The PDK used here is ASAP7 with modified .lib files: the timing, capacitance and power values were changed, while the .lef, .gds and wire RC files are unchanged. All results below are for the modified .lib, and differ from what the original PDK gives.

### src/rtl/bias_pkg.sv
// bias_pkg: shared types and arithmetic helpers for the bias add stage.
//   bias_sm_t  : 16-bit sign-magnitude bias word.
//   sm_to_tc   : sign-magnitude -> two's complement; negative zero maps to 0.
//   sat_trunc  : treats value as an in_w-bit signed number and clips it to
//                the signed out_w range.
// Both helpers work on 64-bit containers, so ACC_W+1 must not exceed 64.
package bias_pkg;

  localparam int BIAS_W_DEF = 16;

  typedef logic [BIAS_W_DEF-1:0] bias_sm_t;

  function automatic logic signed [63:0] sm_to_tc(input logic [63:0] sm, input int width);
    logic [63:0] mag;
    logic [63:0] sgn;
    mag = sm & ((64'd1 << (width - 1)) - 64'd1);
    sgn = (sm >> (width - 1)) & 64'd1;
    // -0 falls out naturally as 0
    if (sgn != 64'd0) return -$signed(mag);
    else return $signed(mag);
  endfunction

  function automatic logic signed [63:0] sat_trunc(input logic signed [63:0] value,
                                                   input int in_w, input int out_w);
    logic signed [63:0] v;
    logic signed [63:0] hi;
    logic signed [63:0] lo;
    v  = (value <<< (64 - in_w)) >>> (64 - in_w);
    hi = (64'sd1 <<< (out_w - 1)) - 64'sd1;
    lo = -hi - 64'sd1;
    if (v > hi) return hi;
    else if (v < lo) return lo;
    else return v;
  endfunction

endpackage

### src/rtl/bias_regfile.sv
// bias_regfile: NUM_CH x BIAS_W bias table.
//   clk, rst       : clock, synchronous active-high reset (clears all entries)
//   wr_en/addr/data: synchronous write port, visible the cycle after the write
//   rd_addr/rd_data: asynchronous read port; a same-cycle write is not yet
//                    visible, so a colliding read returns the old entry
module bias_regfile #(
  parameter int NUM_CH = 32,
  parameter int BIAS_W = 16,
  parameter int AW     = $clog2(NUM_CH)
) (
  input  logic              clk,
  input  logic              rst,
  input  logic              wr_en,
  input  logic [AW-1:0]     wr_addr,
  input  logic [BIAS_W-1:0] wr_data,
  input  logic [AW-1:0]     rd_addr,
  output logic [BIAS_W-1:0] rd_data
);

  localparam logic [AW:0] DEPTH = (AW+1)'(NUM_CH);

  logic [NUM_CH-1:0][BIAS_W-1:0] mem;

  always_ff @(posedge clk) begin
    if (rst) mem <= '0;
    else if (wr_en && ({1'b0, wr_addr} < DEPTH)) mem[wr_addr] <= wr_data;
  end

  // out-of-range indices (non power-of-two NUM_CH) read as zero bias
  assign rd_data = ({1'b0, rd_addr} < DEPTH) ? mem[rd_addr] : '0;

endmodule

### src/rtl/bias_add_stage.sv
// bias_add_stage: per-channel bias add, arithmetic shift and saturation in a
// two-stage valid/ready pipeline.
//   clk, rst                  : clock, synchronous active-high reset
//   bias_wr_en/addr/data      : run-time write of a sign-magnitude bias entry
//   in_valid/in_ready/in_data : accumulator stream, one channel per beat
//   in_last                   : last channel of a pixel
//   out_valid/out_ready       : result handshake
//   out_data/out_ch/out_last  : saturated result, its channel, delayed in_last
//   sat_flag                  : out_data was clipped
//   frame_err                 : sticky; in_last disagreed with channel counter
// Build option: define BIAS_ADD_RELU_EN to clamp negative results to 0 after
// saturation (does not affect sat_flag or latency).
module bias_add_stage
  import bias_pkg::*;
#(
  parameter int NUM_CH = 32,
  parameter int ACC_W  = 32,
  parameter int BIAS_W = 16,
  parameter int OUT_W  = 16,
  parameter int SHIFT  = 0
) (
  input  logic                      clk,
  input  logic                      rst,
  input  logic                      bias_wr_en,
  input  logic [$clog2(NUM_CH)-1:0] bias_wr_addr,
  input  logic [BIAS_W-1:0]         bias_wr_data,
  input  logic                      in_valid,
  output logic                      in_ready,
  input  logic [ACC_W-1:0]          in_data,
  input  logic                      in_last,
  output logic                      out_valid,
  input  logic                      out_ready,
  output logic [OUT_W-1:0]          out_data,
  output logic [$clog2(NUM_CH)-1:0] out_ch,
  output logic                      out_last,
  output logic                      sat_flag,
  output logic                      frame_err
);

  localparam int CW = $clog2(NUM_CH);
  localparam logic [CW-1:0] LAST_CH = CW'(NUM_CH - 1);

  logic [BIAS_W-1:0]       rd_bias;
  logic [CW-1:0]           ch_cnt;
  logic                    accept, s1_advance;
  logic                    s1_valid, s1_last;
  logic [CW-1:0]           s1_ch;
  logic signed [ACC_W-1:0] s1_data;
  logic signed [ACC_W:0]   s1_bias, bias_tc;
  logic signed [ACC_W:0]   sum, shr;
  logic signed [63:0]      shr64, sat64;
  logic [OUT_W-1:0]        res;
  logic                    clip;

  bias_regfile #(.NUM_CH(NUM_CH), .BIAS_W(BIAS_W), .AW(CW)) u_regfile (
    .clk     (clk),
    .rst     (rst),
    .wr_en   (bias_wr_en),
    .wr_addr (bias_wr_addr),
    .wr_data (bias_wr_data),
    .rd_addr (ch_cnt),
    .rd_data (rd_bias)
  );

  assign s1_advance = !out_valid || out_ready;
  assign in_ready   = !s1_valid || s1_advance;
  assign accept     = in_valid && in_ready;
  assign bias_tc    = (ACC_W+1)'(sm_to_tc(64'(rd_bias), BIAS_W));

  // stage 1: capture beat plus its bias, track channel and framing
  always_ff @(posedge clk) begin
    if (rst) begin
      ch_cnt    <= '0;
      frame_err <= 1'b0;
      s1_valid  <= 1'b0;
      s1_data   <= '0;
      s1_bias   <= '0;
      s1_ch     <= '0;
      s1_last   <= 1'b0;
    end else begin
      if (in_ready) s1_valid <= in_valid;
      if (accept) begin
        s1_data <= $signed(in_data);
        s1_bias <= bias_tc;
        s1_ch   <= ch_cnt;
        s1_last <= in_last;
        ch_cnt  <= (in_last || ch_cnt == LAST_CH) ? '0 : ch_cnt + 1'b1;
        if (in_last != (ch_cnt == LAST_CH)) frame_err <= 1'b1;
      end
    end
  end

  // stage 2 datapath: ACC_W+1 bits hold any acc + bias sum without overflow
  always_comb begin
    sum   = {s1_data[ACC_W-1], s1_data} + s1_bias;
    shr   = sum >>> SHIFT;
    shr64 = 64'(shr);
    sat64 = sat_trunc(shr64, ACC_W + 1, OUT_W);
    clip  = (sat64 != shr64);
    res   = sat64[OUT_W-1:0];
`ifdef BIAS_ADD_RELU_EN
    if (res[OUT_W-1]) res = '0;
`endif
  end

  always_ff @(posedge clk) begin
    if (rst) begin
      out_valid <= 1'b0;
      out_data  <= '0;
      out_ch    <= '0;
      out_last  <= 1'b0;
      sat_flag  <= 1'b0;
    end else if (s1_advance) begin
      out_valid <= s1_valid;
      if (s1_valid) begin
        out_data <= res;
        out_ch   <= s1_ch;
        out_last <= s1_last;
        sat_flag <= clip;
      end
    end
  end

endmodule
### config.mk
export PLATFORM = asap7
export DESIGN_NAME = bias_add_stage
export DESIGN_NICKNAME = d
export VERILOG_FILES = /design/src/rtl/bias_pkg.sv /design/src/rtl/bias_regfile.sv /design/src/rtl/bias_add_stage.sv
export SDC_FILE = /design/constraint.sdc
export NUM_CORES = 2
export LEC_CHECK = 0
export BC_NLDM_LIB_FILES = /design/modified/asap7sc7p5t_AO_RVT_FF_nldm_211120.lib /design/modified/asap7sc7p5t_INVBUF_RVT_FF_nldm_220122.lib /design/modified/asap7sc7p5t_OA_RVT_FF_nldm_211120.lib /design/modified/asap7sc7p5t_SIMPLE_RVT_FF_nldm_211120.lib /design/modified/asap7sc7p5t_SEQ_RVT_FF_nldm_220123.lib
export BUFFER_PORTS_ARGS = -buffer_cell BUFx3_ASAP7_75t_R
export CORE_MARGIN = 1.5
export CORE_UTILIZATION = 45
export CORNER = BC
export CTS_CLUSTER_DIAMETER = 50
export DETAILED_ROUTE_END_ITERATION = 10
export MAX_ROUTING_LAYER = M5
export PLACE_DENSITY_LB_ADDON = 0.12
export SYNTH_ARGS = -nofsm -noshare
export SYNTH_HDL_FRONTEND = slang
export SYNTH_HIERARCHICAL = 1
export SYNTH_MINIMUM_KEEP_SIZE = 0
export SYNTH_SLANG_ARGS = --single-unit
### constraint.sdc
# times in ps, capacitances in fF
create_clock -name clk -period 575 [get_ports clk]
set_clock_uncertainty 10 [all_clocks]
set_input_delay 57.5 -clock clk [delete_from_list [all_inputs] [get_ports clk]]
set_output_delay 57.5 -clock clk [all_outputs]
set_load 0.5 [all_outputs]
### asap7_excerpts/config.mk
# From asap7/config.mk (excerpt)
# The design's config.mk overrides what is set with ?=.
export DONT_USE_CELLS          = *x1p*_ASAP7* *xp*_ASAP7*
export DONT_USE_CELLS          += SDF* ICG*
export IO_PLACER_H             ?= M4
export IO_PLACER_V             ?= M5
export MIN_ROUTING_LAYER       ?= M2
export MIN_CLK_ROUTING_LAYER   ?= M4
export MAX_ROUTING_LAYER       ?= M7
### asap7_excerpts/tech.lef
# From asap7/lef/asap7_tech_1x_201209.lef (excerpt)
LAYER M2
  TYPE ROUTING ;
  DIRECTION HORIZONTAL ;
  WIDTH 0.018 ;
  PITCH 0.045 0.036 ;
END M2
LAYER M3
  TYPE ROUTING ;
  DIRECTION VERTICAL ;
  PITCH 0.036 ;
  WIDTH 0.018 ;
END M3
LAYER M4
  TYPE ROUTING ;
  DIRECTION HORIZONTAL ;
  PITCH 0.048 ;
  WIDTH 0.024 ;
END M4
LAYER M5
  TYPE ROUTING ;
  DIRECTION VERTICAL ;
  PITCH 0.048 ;
  WIDTH 0.024 ;
END M5
LAYER M6
  TYPE ROUTING ;
  DIRECTION HORIZONTAL ;
  PITCH 0.064 ;
  WIDTH 0.032 ;
END M6
LAYER M7
  TYPE ROUTING ;
  DIRECTION VERTICAL ;
  PITCH 0.064 ;
  WIDTH 0.032 ;
  TYPE ROUTING ;
  DIRECTION VERTICAL ;
END M7
# From asap7/lef/asap7sc7p5t_28_R_1x_220121a.lef (excerpt)
SITE asap7sc7p5t
  CLASS CORE ;
  SIZE 0.054 BY 0.270 ;
END asap7sc7p5t
### asap7_excerpts/setRC.tcl
# From asap7/setRC.tcl (excerpt)
# Resistance in kohm and capacitance in fF, per um of wire. Final timing uses extracted values instead.
set_layer_rc -layer M2 -resistance 4.62311E-02 -capacitance 1.84542E-01
set_layer_rc -layer M3 -resistance 3.63251E-02 -capacitance 1.53955E-01
set_layer_rc -layer M4 -resistance 2.03083E-02 -capacitance 1.89434E-01
set_layer_rc -layer M5 -resistance 1.93005E-02 -capacitance 1.71593E-01
set_layer_rc -layer M6 -resistance 1.18619E-02 -capacitance 1.76146E-01
set_layer_rc -layer M7 -resistance 1.25311E-02 -capacitance 1.47030E-01
set_wire_rc -signal -resistance 3.23151E-02 -capacitance 1.73323E-01
set_wire_rc -clock -resistance 5.13971E-02 -capacitance 1.44549E-01
### asap7_excerpts/modified/cells.lib
/* modified .lib: these are not the original PDK's values */
/* Excerpt of the modified library that the flow read. It holds, for a selection of cell families,
   the type with the most total area after synthesis. Some cells of the worst setup path after
   layout are included. Some of that path's arcs have their delay table, with only the index points
   near the path's slews and loads. Where several tables fit an arc's edges, the slowest sets its
   delay; tables that set no delay on this path are left out. The other tables are samples, cut to
   their first index points. All files have the units and conditions of the first. Everything else
   is left out. */
/* /design/modified/asap7sc7p5t_AO_RVT_FF_nldm_211120.lib (modified) */
library (asap7sc7p5t_AO_RVT_FF_nldm_211120) {
  delay_model : table_lookup;
  capacitive_load_unit (1,ff);
  leakage_power_unit : "1pW";
  time_unit : "1ps";
  voltage_unit : "1V";
  nom_voltage : 0.77;
  lu_table_template (delay_template_7x7_x1) {
    variable_1 : input_net_transition;
    variable_2 : total_output_net_capacitance;
  }
  cell (AO21x1_ASAP7_75t_R) {
    area : 0.08748;
    leakage_power () {
      value : 38.5471;
    }
    pin (Y) {
      direction : output;
      function : "(A1 * A2) + (B)";
    }
    pin (A1) {
      direction : input;
      capacitance : 0.446406;
    }
    pin (A2) {
      direction : input;
      capacitance : 0.456605;
    }
    pin (B) {
      direction : input;
      capacitance : 0.456813;
    }
  }
  cell (AO221x1_ASAP7_75t_R) {
    area : 0.1458;
    pin (Y) {
      direction : output;
      function : "(A1 * A2) + (B1 * B2) + (C)";
      timing () {
        related_pin : "B1";
        timing_sense : positive_unate;
        timing_type : combinational;
        when : "(A1 * !A2 * B2 * !C)";
        cell_fall (delay_template_7x7_x1) {
          index_1 ("5, 10, 20");
          index_2 ("0.72, 1.44, 2.88");
          values ( \
            "10.9871, 12.4692, 14.9341", \
            "11.7009, 13.1822, 15.6436", \
            "13.3301, 14.7993, 17.2609" \
          );
        }
      }
    }
    pin (A1) {
      direction : input;
      capacitance : 0.377567;
    }
    pin (A2) {
      direction : input;
      capacitance : 0.352953;
    }
    pin (B1) {
      direction : input;
      capacitance : 0.410713;
    }
    pin (B2) {
      direction : input;
      capacitance : 0.387062;
    }
    pin (C) {
      direction : input;
      capacitance : 0.384777;
    }
  }
}
/* /design/modified/asap7sc7p5t_INVBUF_RVT_FF_nldm_220122.lib (modified) */
library (asap7sc7p5t_INVBUF_RVT_FF_nldm_211120) {
  lu_table_template (delay_template_7x7_x1) {
    variable_1 : input_net_transition;
    variable_2 : total_output_net_capacitance;
  }
  power_lut_template (power_template_7x7_x1) {
    variable_1 : input_transition_time;
    variable_2 : total_output_net_capacitance;
  }
  cell (BUFx2_ASAP7_75t_R) {
    area : 0.0729;
    leakage_power () {
      value : 40.8799;
    }
    pin (Y) {
      direction : output;
      function : "A";
      internal_power () {
        related_pin : "A";
        rise_power (power_template_7x7_x1) {
          index_1 ("5, 10, 20");
          index_2 ("1.44, 2.88");
          values ( \
            "0.385275, 0.402857", \
            "0.373743, 0.389052", \
            "0.363951, 0.374647" \
          );
        }
      }
    }
    pin (A) {
      direction : input;
      capacitance : 0.542419;
    }
  }
  cell (BUFx3_ASAP7_75t_R) {
    area : 0.08748;
    pin (Y) {
      direction : output;
      function : "A";
      timing () {
        related_pin : "A";
        timing_sense : positive_unate;
        timing_type : combinational;
        cell_fall (delay_template_7x7_x1) {
          index_1 ("10, 20");
          index_2 ("11.52, 23.04, 46.08");
          values ( \
            "22.4518, 31.3599, 48.9067", \
            "25.4882, 34.3892, 51.9175" \
          );
        }
      }
    }
    pin (A) {
      direction : input;
      capacitance : 0.651902;
    }
  }
  cell (INVx1_ASAP7_75t_R) {
    area : 0.04374;
    leakage_power () {
      value : 17.6127;
    }
    pin (Y) {
      direction : output;
      function : "!A";
      timing () {
        related_pin : "A";
        timing_sense : negative_unate;
        timing_type : combinational;
        cell_fall (delay_template_7x7_x1) {
          index_1 ("40, 80, 160, 320");
          index_2 ("0.72, 1.44");
          values ( \
            "8.13539, 11.3245", \
            "10.0973, 14.3767", \
            "12.2181, 17.9263", \
            "13.8906, 21.5366" \
          );
        }
      }
    }
    pin (A) {
      direction : input;
      capacitance : 0.451253;
    }
  }
}
/* /design/modified/asap7sc7p5t_OA_RVT_FF_nldm_211120.lib (modified) */
library (asap7sc7p5t_OA_RVT_FF_nldm_211120) {
  lu_table_template (delay_template_7x7_x1) {
    variable_1 : input_net_transition;
    variable_2 : total_output_net_capacitance;
  }
  power_lut_template (power_template_7x7_x1) {
    variable_1 : input_transition_time;
    variable_2 : total_output_net_capacitance;
  }
  cell (OA211x2_ASAP7_75t_R) {
    area : 0.11664;
    leakage_power () {
      value : 79.1064;
    }
    pin (Y) {
      direction : output;
      function : "(A1 * B * C) + (A2 * B * C)";
      timing () {
        related_pin : "B";
        timing_sense : positive_unate;
        timing_type : combinational;
        when : "(A1 * A2 * C)";
        cell_fall (delay_template_7x7_x1) {
          index_1 ("40, 80, 160");
          index_2 ("1.44, 2.88");
          values ( \
            "36.8699, 39.6888", \
            "48.1963, 51.2328", \
            "64.6266, 68.0089" \
          );
        }
      }
      internal_power () {
        related_pin : "C";
        when : "(!A1 * A2 * B)";
        rise_power (power_template_7x7_x1) {
          index_1 ("5, 10, 20");
          index_2 ("1.44, 2.88, 5.76");
          values ( \
            "0.312014, 0.32017, 0.332725", \
            "0.30912, 0.317001, 0.329663", \
            "0.305529, 0.312186, 0.316069" \
          );
        }
      }
    }
    pin (A1) {
      direction : input;
      capacitance : 0.346346;
    }
    pin (A2) {
      direction : input;
      capacitance : 0.365068;
    }
    pin (B) {
      direction : input;
      capacitance : 0.279691;
    }
    pin (C) {
      direction : input;
      capacitance : 0.286247;
    }
  }
}
/* /design/modified/asap7sc7p5t_SIMPLE_RVT_FF_nldm_211120.lib (modified) */
library (asap7sc7p5t_SIMPLE_RVT_FF_nldm_250407) {
  lu_table_template (delay_template_7x7) {
    variable_1 : input_net_transition;
    variable_2 : total_output_net_capacitance;
  }
  cell (AND2x2_ASAP7_75t_R) {
    area : 0.08748;
    pin (Y) {
      direction : output;
      function : "(A * B)";
      timing () {
        related_pin : "A";
        timing_sense : positive_unate;
        timing_type : combinational;
        cell_fall (delay_template_7x7) {
          index_1 ("20, 40, 80");
          index_2 ("11.52, 23.04, 46.08");
          values ( \
            "26.3347, 37.1529, 58.6134", \
            "30.7317, 41.5718, 63.0071", \
            "37.0623, 47.9558, 69.374" \
          );
        }
      }
    }
    pin (A) {
      direction : input;
      capacitance : 0.424145;
    }
    pin (B) {
      direction : input;
      capacitance : 0.432758;
    }
  }
  cell (AND3x1_ASAP7_75t_R) {
    area : 0.08748;
    cell_leakage_power : 49.0065;
    leakage_power () {
      value : 49.0065;
    }
    pin (Y) {
      direction : output;
      function : "(A * B * C)";
    }
    pin (A) {
      direction : input;
      capacitance : 0.489991;
    }
    pin (B) {
      direction : input;
      capacitance : 0.459335;
    }
    pin (C) {
      direction : input;
      capacitance : 0.484063;
    }
  }
  cell (MAJx2_ASAP7_75t_R) {
    area : 0.13122;
    cell_leakage_power : 72.8107;
    leakage_power () {
      value : 72.8107;
    }
    pin (Y) {
      direction : output;
      function : "(A * B) + (A * C) + (B * C)";
      timing () {
        related_pin : "A";
        timing_sense : positive_unate;
        timing_type : combinational;
        cell_rise (delay_template_7x7) {
          index_1 ("5, 10");
          index_2 ("1.44, 2.88");
          values ( \
            "15.5736, 17.983", \
            "16.9271, 19.3328" \
          );
        }
      }
    }
    pin (A) {
      direction : input;
      capacitance : 0.52147;
    }
    pin (B) {
      direction : input;
      capacitance : 0.988053;
    }
    pin (C) {
      direction : input;
      capacitance : 0.850877;
    }
  }
  cell (NAND2x1_ASAP7_75t_R) {
    area : 0.08748;
    cell_leakage_power : 40.8928;
    leakage_power () {
      value : 40.8928;
    }
    pin (Y) {
      direction : output;
      function : "(!A) + (!B)";
      timing () {
        related_pin : "B";
        timing_sense : negative_unate;
        timing_type : combinational;
        cell_rise (delay_template_7x7) {
          index_1 ("5, 10");
          index_2 ("0.72, 1.44, 2.88");
          values ( \
            "5.66895, 7.564, 11.1723", \
            "7.10152, 9.02391, 12.6401" \
          );
        }
      }
    }
    pin (A) {
      direction : input;
      capacitance : 0.787655;
    }
    pin (B) {
      direction : input;
      capacitance : 0.788801;
    }
  }
  cell (NOR2x1_ASAP7_75t_R) {
    area : 0.08748;
    cell_leakage_power : 21.5603;
    leakage_power () {
      value : 21.5603;
    }
    pin (Y) {
      direction : output;
      function : "(!A * !B)";
      timing () {
        related_pin : "A";
        timing_sense : negative_unate;
        timing_type : combinational;
        cell_rise (delay_template_7x7) {
          index_1 ("5, 10");
          index_2 ("0.72, 1.44, 2.88");
          values ( \
            "3.84408, 4.91434, 7.00762", \
            "4.53456, 5.63898, 7.74273" \
          );
        }
      }
    }
    pin (A) {
      direction : input;
      capacitance : 0.926024;
    }
    pin (B) {
      direction : input;
      capacitance : 0.938561;
    }
  }
  cell (OR2x2_ASAP7_75t_R) {
    area : 0.08748;
    pin (Y) {
      direction : output;
      function : "(A) + (B)";
      timing () {
        related_pin : "B";
        timing_sense : positive_unate;
        timing_type : combinational;
        cell_fall (delay_template_7x7) {
          index_1 ("5, 10");
          index_2 ("1.44, 2.88");
          values ( \
            "8.7615, 10.083", \
            "9.56648, 10.8903" \
          );
        }
      }
    }
    pin (A) {
      direction : input;
      capacitance : 0.510966;
    }
    pin (B) {
      direction : input;
      capacitance : 0.509117;
    }
  }
  cell (OR3x1_ASAP7_75t_R) {
    area : 0.08748;
    cell_leakage_power : 56.0612;
    leakage_power () {
      value : 56.0612;
    }
    pin (Y) {
      direction : output;
      function : "(A) + (B) + (C)";
    }
    pin (A) {
      direction : input;
      capacitance : 0.581789;
    }
    pin (B) {
      direction : input;
      capacitance : 0.545736;
    }
    pin (C) {
      direction : input;
      capacitance : 0.575179;
    }
  }
  cell (XNOR2x2_ASAP7_75t_R) {
    area : 0.16038;
    cell_leakage_power : 111.143;
    leakage_power () {
      value : 111.143;
    }
    pin (Y) {
      direction : output;
      function : "(A * B) + (!A * !B)";
      timing () {
        related_pin : "B";
        timing_sense : negative_unate;
        timing_type : combinational;
        when : "!A";
        cell_fall (delay_template_7x7) {
          index_1 ("10, 20");
          index_2 ("1.44, 2.88");
          values ( \
            "24.4721, 26.9322", \
            "26.2869, 28.7482" \
          );
        }
      }
    }
    pin (A) {
      direction : input;
      capacitance : 0.974016;
    }
    pin (B) {
      direction : input;
      capacitance : 0.912906;
    }
  }
}
/* /design/modified/asap7sc7p5t_SEQ_RVT_FF_nldm_220123.lib (modified) */
library (asap7sc7p5t_SEQ_RVT_FF_nldm_220123) {
  lu_table_template (delay_template_7x7) {
    variable_1 : input_net_transition;
    variable_2 : total_output_net_capacitance;
  }
  power_lut_template (passive_power_template_7x1) {
    variable_1 : input_transition_time;
  }
  cell (DFFHQNx1_ASAP7_75t_R) {
    area : 0.2916;
    leakage_power () {
      value : 114.53;
    }
    pin (QN) {
      direction : output;
      function : "IQN";
      timing () {
        related_pin : "CLK";
        timing_sense : non_unate;
        timing_type : rising_edge;
        cell_fall (delay_template_7x7) {
          index_1 ("10, 20, 40");
          index_2 ("1.44, 2.88, 5.76");
          values ( \
            "20.1512, 23.2713, 28.0552", \
            "21.6179, 24.7346, 29.5201", \
            "23.7353, 26.8514, 31.6367" \
          );
        }
      }
    }
    pin (CLK) {
      direction : input;
      capacitance : 0.443708;
      internal_power () {
        when : "(!D * !QN)";
        fall_power (passive_power_template_7x1) {
          index_1 ("5, 10");
          values ( \
            "0.927021, 0.919538" \
          );
        }
      }
    }
    pin (D) {
      direction : input;
      capacitance : 0.528147;
    }
    ff (IQN,IQNN) {
      clocked_on : "CLK";
      next_state : "!D";
    }
  }
}
(results with the modified .lib)
# Word level (Yosys, flattened, before mapping)
# Index checks and enable logic that the tools add are counted.
totals:
  register_bits: 614
  latchBits: 0
  mem_bits_rw: 0
  mem_bits_ro: 0
  output_inout_bits: 26
  n_memories: 0
op_classes:
  addsub: 3
  mul: 0
  n_div: 0
  order_cmp: 5
  eq_ne: 3
  shifts: 0
  n_mux: 9
  bitwise_logic: 0
  n_reduce_logical: 9
ops:
  columns: ["cell", "n"]
  rows:
  - ["512-bit bitwise mux", 1]
  - ["64-bit 2-to-1 mux", 2]
  - ["16-bit binary-select mux with 5-bit select", 1]
  - ["16-bit demux with 5-bit select", 1]
  - ["64-bit by 33-bit inequality test with 1-bit output", 1]
  - ["33-bit adder", 1]
  - ["33-bit by 16-bit > comparator with 1-bit output (second input constant)", 1]
  - ["33-bit by 16-bit < comparator with 1-bit output (second input constant)", 1]
  - ["33-bit 2-to-1 mux", 1]
  - ["15-bit negator with 33-bit output", 1]
  - ["16-bit 2-to-1 mux", 2]
  - ["5-bit by 6-bit < comparator with 1-bit output (second input constant)", 2]
  - ["5-bit by 1-bit adder with 5-bit output (second input constant)", 1]
  - ["5-bit == test (second input constant)", 1]
  - ["5-bit by 1-bit >= comparator with 1-bit output (second input constant)", 1]
  - ["5-bit 2-to-1 mux", 1]
  - ["2-bit AND reduction", 2]
  - ["1-bit logical OR", 3]
  - ["1-bit logical AND", 2]
  - ["1-bit zero test", 2]
  - ["1-bit inequality test", 1]

# Logic depth before layout (Yosys ltp)
logic_depth:
  word_depth: 5
  ltp_mapped: 21

# Modules after synthesis
# Netlist, hierarchy kept.
by_module_without_submodules:
  columns: ["module", "instances", "cells_per_inst", "area_each_um2", "seq_area_each_um2"]
  rows:
  - ["bias_regfile", 1, 3338, 398.748, 149.299]
  - ["bias_add_stage", 1, 822, 100.879, 24.786]

# Worst setup path after synthesis
# OpenSTA, ideal clock, no wires.
synth_path:
  path_kind: "flip-flop to flip-flop"
  from: "reg ch_cnt[1]"
  to: "reg s1_bias[14]"
  setup_ps: 3.0
  arrival_time_ps: 307.3
  setup_slack_ps: 254.7
  stages_incl_launch_ff: 21
  path_buffers: 5
  period_less_slack_ps: 320.3
  cell_sequence: "DFFHQNx1 > INVx1 > BUFx6f > BUFx3 > BUFx2 > NAND2x1 > OA211x2 > OR4x1 > AO221x1 > BUFx2 > OR3x1 > OR2x2 > OR3x1 > OR3x1 > OR3x1 > OR3x1 > OR3x1 > NAND2x1 > XNOR2x2 > OA211x2 > BUFx2"
synth_via:
  elab_chain_len: 4
synth_rtl:
  columns: ["item", "line", "text"]
  rows:
  - ["start: declaration", "bias_add_stage.sv:44", "logic [CW-1:0] ch_cnt;"]
  - ["start signal: assignment", "bias_add_stage.sv:87", "ch_cnt <= (in_last || ch_cnt == LAST_CH) ? '0 : ch_cnt + 1'b1;"]
  - ["16-bit binary-select mux with 5-bit select", "bias_regfile.sv:30", "assign rd_data = ({1'b0, rd_addr} < DEPTH) ? mem[rd_addr] : '0;"]
  - ["16-bit 2-to-1 mux (not written as such)", "bias_regfile.sv:30", null]
  - ["net rd_bias[1]", "bias_add_stage.sv:43", "logic [BIAS_W-1:0] rd_bias;"]
  - ["15-bit negator with 33-bit output", "bias_pkg.sv:19", "if (sgn != 64'd0) return -$signed(mag);"]
  - ["33-bit 2-to-1 mux", "bias_pkg.sv:19", null]
  - ["end signal: assignment", "bias_add_stage.sv:84", "s1_bias <= bias_tc;"]
  - ["end: declaration", "bias_add_stage.sv:49", "logic signed [ACC_W:0] s1_bias, bias_tc;"]
# The timed path passes the listed nets, and every way through them passes these cells. The select of a mux whose other input is x is not followed.
# A chain may end at the register's enable or synchronous reset.

# Worst setup path in the final report
layout_path:
  from: "reg ch_cnt[0]"
  to: "reg s1_bias[14]"
# Same word-level chain as after synthesis.

# Cells and area after synthesis, for the excerpt's cell types
synth_cells_by_type:
  columns: ["cell", "n", "area_um2"]
  rows:
  - ["DFFHQNx1", 597, 174.085]
  - ["OA211x2", 837, 97.628]
  - ["BUFx2", 903, 65.829]
  - ["NAND2x1", 714, 62.461]
  - ["AO21x1", 197, 17.234]
  - ["INVx1", 321, 14.041]
  - ["OR3x1", 98, 8.573]
  - ["XNOR2x2", 34, 5.453]
  - ["AND3x1", 37, 3.237]
  - ["AO221x1", 20, 2.916]
  - ["BUFx3", 33, 2.887]
  - ["AND2x2", 29, 2.537]
  - ["OR2x2", 29, 2.537]
  - ["NOR2x1", 21, 1.837]
  - ["MAJx2", 9, 1.181]
  - ["types not in the excerpt (36)", 281, 37.194]
  - ["total", 4160, 499.627]

# Worst setup path after layout, arc by arc
# With extracted wires. A load is pins plus wire; the timer also models wire resistance, so a delay can differ from the table's value at that load.
layout_launch:
  path_kind: "flip-flop to flip-flop"
  launch_clk_at_ps: 71.2
layout_path_arcs:
  columns: ["cell", "arc", "edges", "wire_delay_in_ps", "in_slew_ps", "fanout", "output_load_fF", "arc_delay_ps", "t_out_ps"]
  rows:
  - ["DFFHQNx1", "CLK -> QN", "rise -> fall", 0.0, 11.6, 5, 3.26, 24.1, 95.2]
  - ["INVx1", "A -> Y", "fall -> rise", 0.2, 14.7, 22, 21.43, 48.2, 143.7]
  - ["INVx1", "A -> Y", "rise -> fall", 9.0, 125.5, 1, 0.67, 10.9, 163.6]
  - ["BUFx3", "A -> Y", "fall -> fall", 0.0, 17.9, 33, 29.36, 33.8, 197.4]
  - ["AND2x2", "A -> Y", "fall -> fall", 3.1, 57.5, 32, 24.63, 41.0, 241.5]
  - ["OA211x2", "B -> Y", "fall -> fall", 7.2, 61.8, 1, 0.64, 41.4, 290.1]
  - ["OR4x1", "B -> Y", "fall -> fall", 0.0, 10.1, 1, 1.33, 14.5, 304.7]
  - ["AO221x1", "B1 -> Y", "fall -> fall", 0.2, 7.2, 3, 2.58, 14.5, 319.5]
  - ["OR3x1", "B -> Y", "fall -> fall", 0.4, 11.2, 2, 1.56, 12.6, 332.5]
  - ["OR2x2", "B -> Y", "fall -> fall", 0.2, 7.0, 3, 2.10, 9.6, 342.3]
  - ["OR3x1", "C -> Y", "fall -> fall", 0.1, 5.3, 3, 2.13, 13.1, 355.6]
  - ["OR3x1", "C -> Y", "fall -> fall", 0.1, 8.6, 3, 2.69, 14.2, 369.9]
  - ["OR3x1", "C -> Y", "fall -> fall", 0.4, 10.3, 3, 2.53, 14.1, 384.4]
  - ["OR3x1", "C -> Y", "fall -> fall", 0.4, 9.8, 3, 2.22, 13.6, 398.4]
  - ["OR3x1", "C -> Y", "fall -> fall", 0.3, 9.0, 2, 1.25, 12.0, 410.7]
  - ["NAND2x1", "B -> Y", "fall -> rise", 0.0, 6.1, 1, 1.00, 6.7, 417.4]
  - ["XNOR2x2", "B -> Y", "rise -> fall", 0.1, 17.7, 1, 0.43, 24.1, 441.6]
  - ["OA211x2", "A2 -> Y", "fall -> fall", 0.0, 5.8, 1, 0.63, 20.7, 462.4]
layout_path_end:
  arrival_time_ps: 462.4
  required_time_ps: 630.0
  setup_slack_ps: 167.6

(results with the modified .lib)
==> metrics.txt <==
DRT Wirelength 11,800 um; final setup violating endpoints 0; failing checks slew limit; Seq cells post-synth 597; Core Area 1100 um^2; CTS tree built; cell area power density slightly below 9000 nW/um^2; slowest stage cell on the critical path INVx1; drt wl/cell ~3.2 um; Detail Placement HPWL roughly 7000 um; top cells by area, synth DFFHQNx1 35%, OA211x2 20%, BUFx2 13%; Avg Inst Size Synth 0.120 um^2; Std-Cell Rows 122; first-pass GRT wire length approximately 17,000 um; Setup CP Type reg -> reg; GRT Util Overall 13.3%; post-place setup slack 175 ps; Mapped Cells 4,160; Tot Pwr 4.09 mW; Die Y-Extent 36.3 um; worst path required time 630 ps; gr ovfl total 0; post-synth top area share between 30% and 40%; 1st-iter DRT viols approximately 1,000; maximum clock frequency 2.45 GHz; slew margin rel. -1.89%; ANT cells 0; H-Tree Depth 2; Worst EP arrival 462 ps; sequential cell area fraction in the yosys report between 30% and 40%; Final ANT Viol Nets 0; crit-path leading delay family simple AND/OR/NAND/NOR gates; die area ~1300 um^2; fin crit share 70.9%; gpl congestion 0.605; max cap viols 0; Post-synth ARST share 0%; unrepaired setup endpoints after global routing no; largest net degree at the start of global routing approximately 140; Tmin final around 410 ps; status complete, but fails checks; clock transition at the registers of the reported paths 12 ps; Port Buffers 84; Finished Core Util 42.3%; area leader, netlist DFFHQNx1; drt via density 8.85; via count 32,900; crit start category register; io pins 85; Crit path largest cell delay 48 ps; Buf/Inv on CP 3; pins over their slew limit 26; PnR worst setup slack 168 ps; Yosys cell types 51; Ys Warns 33; clock buffer depth 3; Post-Syn Nets about 4,200; leak pwr 222 nW; post-cts resize count 0; Root Buffer BUFx8; capturing element type of the critical path register; Most used DFF post-synth DFFHQNx1; vias in the first global route 28,600; post-synthesis cell area ~500 um^2; Peak supply drop 3360 uV; worst-skew pair later-pin latency 73 ps; fraction of layout cells with a size suffix above 1 37.2%; Fin. Hold Viols 0; Initial Util 45.6%; DR pass1 iterations 4; CTS Buf Count 35; Total Nets Final 3,440; drt drc 0; die width ~36 um; area grow syn2layout -7.34%; most used cell along the critical path OR3x1; CP Max Fanout 33; clock sink count a little under 600; crit-path cells INVx1 -> INVx1 -> BUFx3 -> AND2x2 -> OA211x2 -> OR4x1 -> AO221x1 -> OR3x1 -> OR2x2 -> OR3x1 -> OR3x1 -> OR3x1 -> OR3x1 -> OR3x1 -> NAND2x1 -> XNOR2x2 -> OA211x2; slew of the pin with the lowest slew margin 326 ps; final setup TNS 0 ps; worst hold path class in -> reg
==> logic make-up after synthesis <==
| logic type | Yosys count | share of synthesized area, % |
|---|---|---|
| XOR/XNOR | 76 | 2.47 |
| buffers and inverters | 1287 | 17.4 |
| adder cells (fa/ha/maj) | 10 | 0.277 |
| AND/OR/NAND/NOR | 1021 | 18.3 |
| AO/OA/AOI/OAI | 1169 | 26.7 |
| flip-flops | 597 | 34.8 |
==> through the flow <==
step,hold WS (ps),cells,cell area (um^2)
6_report,9.75,3711,463
5_1_grt,2.91,3711,463
4_1_cts,0.646,3711,463
3_5_place_dp,11.2,3609,446
3_3_place_gp,10.4,3609,446
2_1_floorplan,9.56,4160,500
==> cell type report <==
class                           instances  area, um^2
Fill cell                            5363         633
Multi-Input combinational cell       2276         239
Sequential cell                       597         174
Inverter                              322        14.2
Timing Repair Buffer                  148        12.8
Clock buffer                           43        12.0
Tap cell                              306        8.92
Clock inverter                         19        2.45
==> per-layer routing <==
layer	part of all wire, %	up-vias	routed length, um	global-route usage (%)
M1	-	12100	-	-
M2	42	18800	4900	24.6
M3	49	1799	5740	21.2
M4	7.7	119	907	2.28
M5	1.8	0	210	1.42
M6	0	0	0	-
M7	0	-	0	-
==> path summary, 6_finish.rpt <==
path | from | to | slack, ps | cells after the start
min reg2reg | sat_flag$_SDFFE_PP0P_ | sat_flag$_SDFFE_PP0P_ | 11 | 1
min | rst | ch_cnt[2]$_SDFFE_PP0P_ | 10 | 3
max | ch_cnt[0]$_SDFFE_PP0P_ | s1_bias[14]$_SDFFE_PP0P_ | 168 | 17
max reg2reg | ch_cnt[0]$_SDFFE_PP0P_ | s1_bias[14]$_SDFFE_PP0P_ | 168 | 17
==> synthesized netlist by cell type (33+ instances only) <==
| master | number |
|---|---|
| AND3x1 | 37 |
| XNOR2x2 | 34 |
| OR4x1 | 53 |
| BUFx3 | 33 |
| BUFx2 | 903 |
| NAND2x1 | 714 |
| AO21x1 | 197 |
| OA21x2 | 39 |
| INVx1 | 321 |
| XOR2x2 | 33 |
| DFFHQNx1 | 597 |
| OA211x2 | 837 |
| OR3x1 | 98 |
==> worst min-delay path, delay by kind of cell <==
family,cells,cell delay [ps]
buffers and inverters,2,27
and+or+nand+nor,1,7
==> where the power goes <==
part / switching, mW / leakage, nW / internal (mW)
logic: 0.182 / 141 / 0.252
clock network: 0.531 / 6.31 / 1.04
registers: 0.0328 / 74.5 / 2.06
total: 0.746 / 222 / 3.34
==> registers in the layout, summed over array words and instances, names as in the netlist <==
name / cells
out_valid: 1
out_data: 16
out_last: 1
u_regfile/mem: 512
s1_valid: 1
frame_err: 1
s1_bias: 16
ch_cnt: 5
s1_last: 1
sat_flag: 1
out_ch: 5
s1_data: 32
s1_ch: 5
==> layout by cell type, fill, tap and decap left out, drive strengths merged, types with 5 or more instances in the layout <==
cell,count
OA211,837
NAND2,715
DFFHQN,597
INV,337
AO21,197
BUF,191
OR3,99
OR4,56
XNOR2,43
OA21,39
AND3,37
OR2,35
XOR2,33
AND2,30
NOR2,21
AO221,21
AO32,18
AO33,16
OR5,12
AND4,11
MAJ,9
AOI21,7
AOI211,7
AO211,5
==> repair_timing <==
action | in CTS | in global routing
setup buffers | 0 | 0
hold endpoints to repair | 44 | 0
hold buffers | 40 | 0
Power figures use the tool's default switching activity.
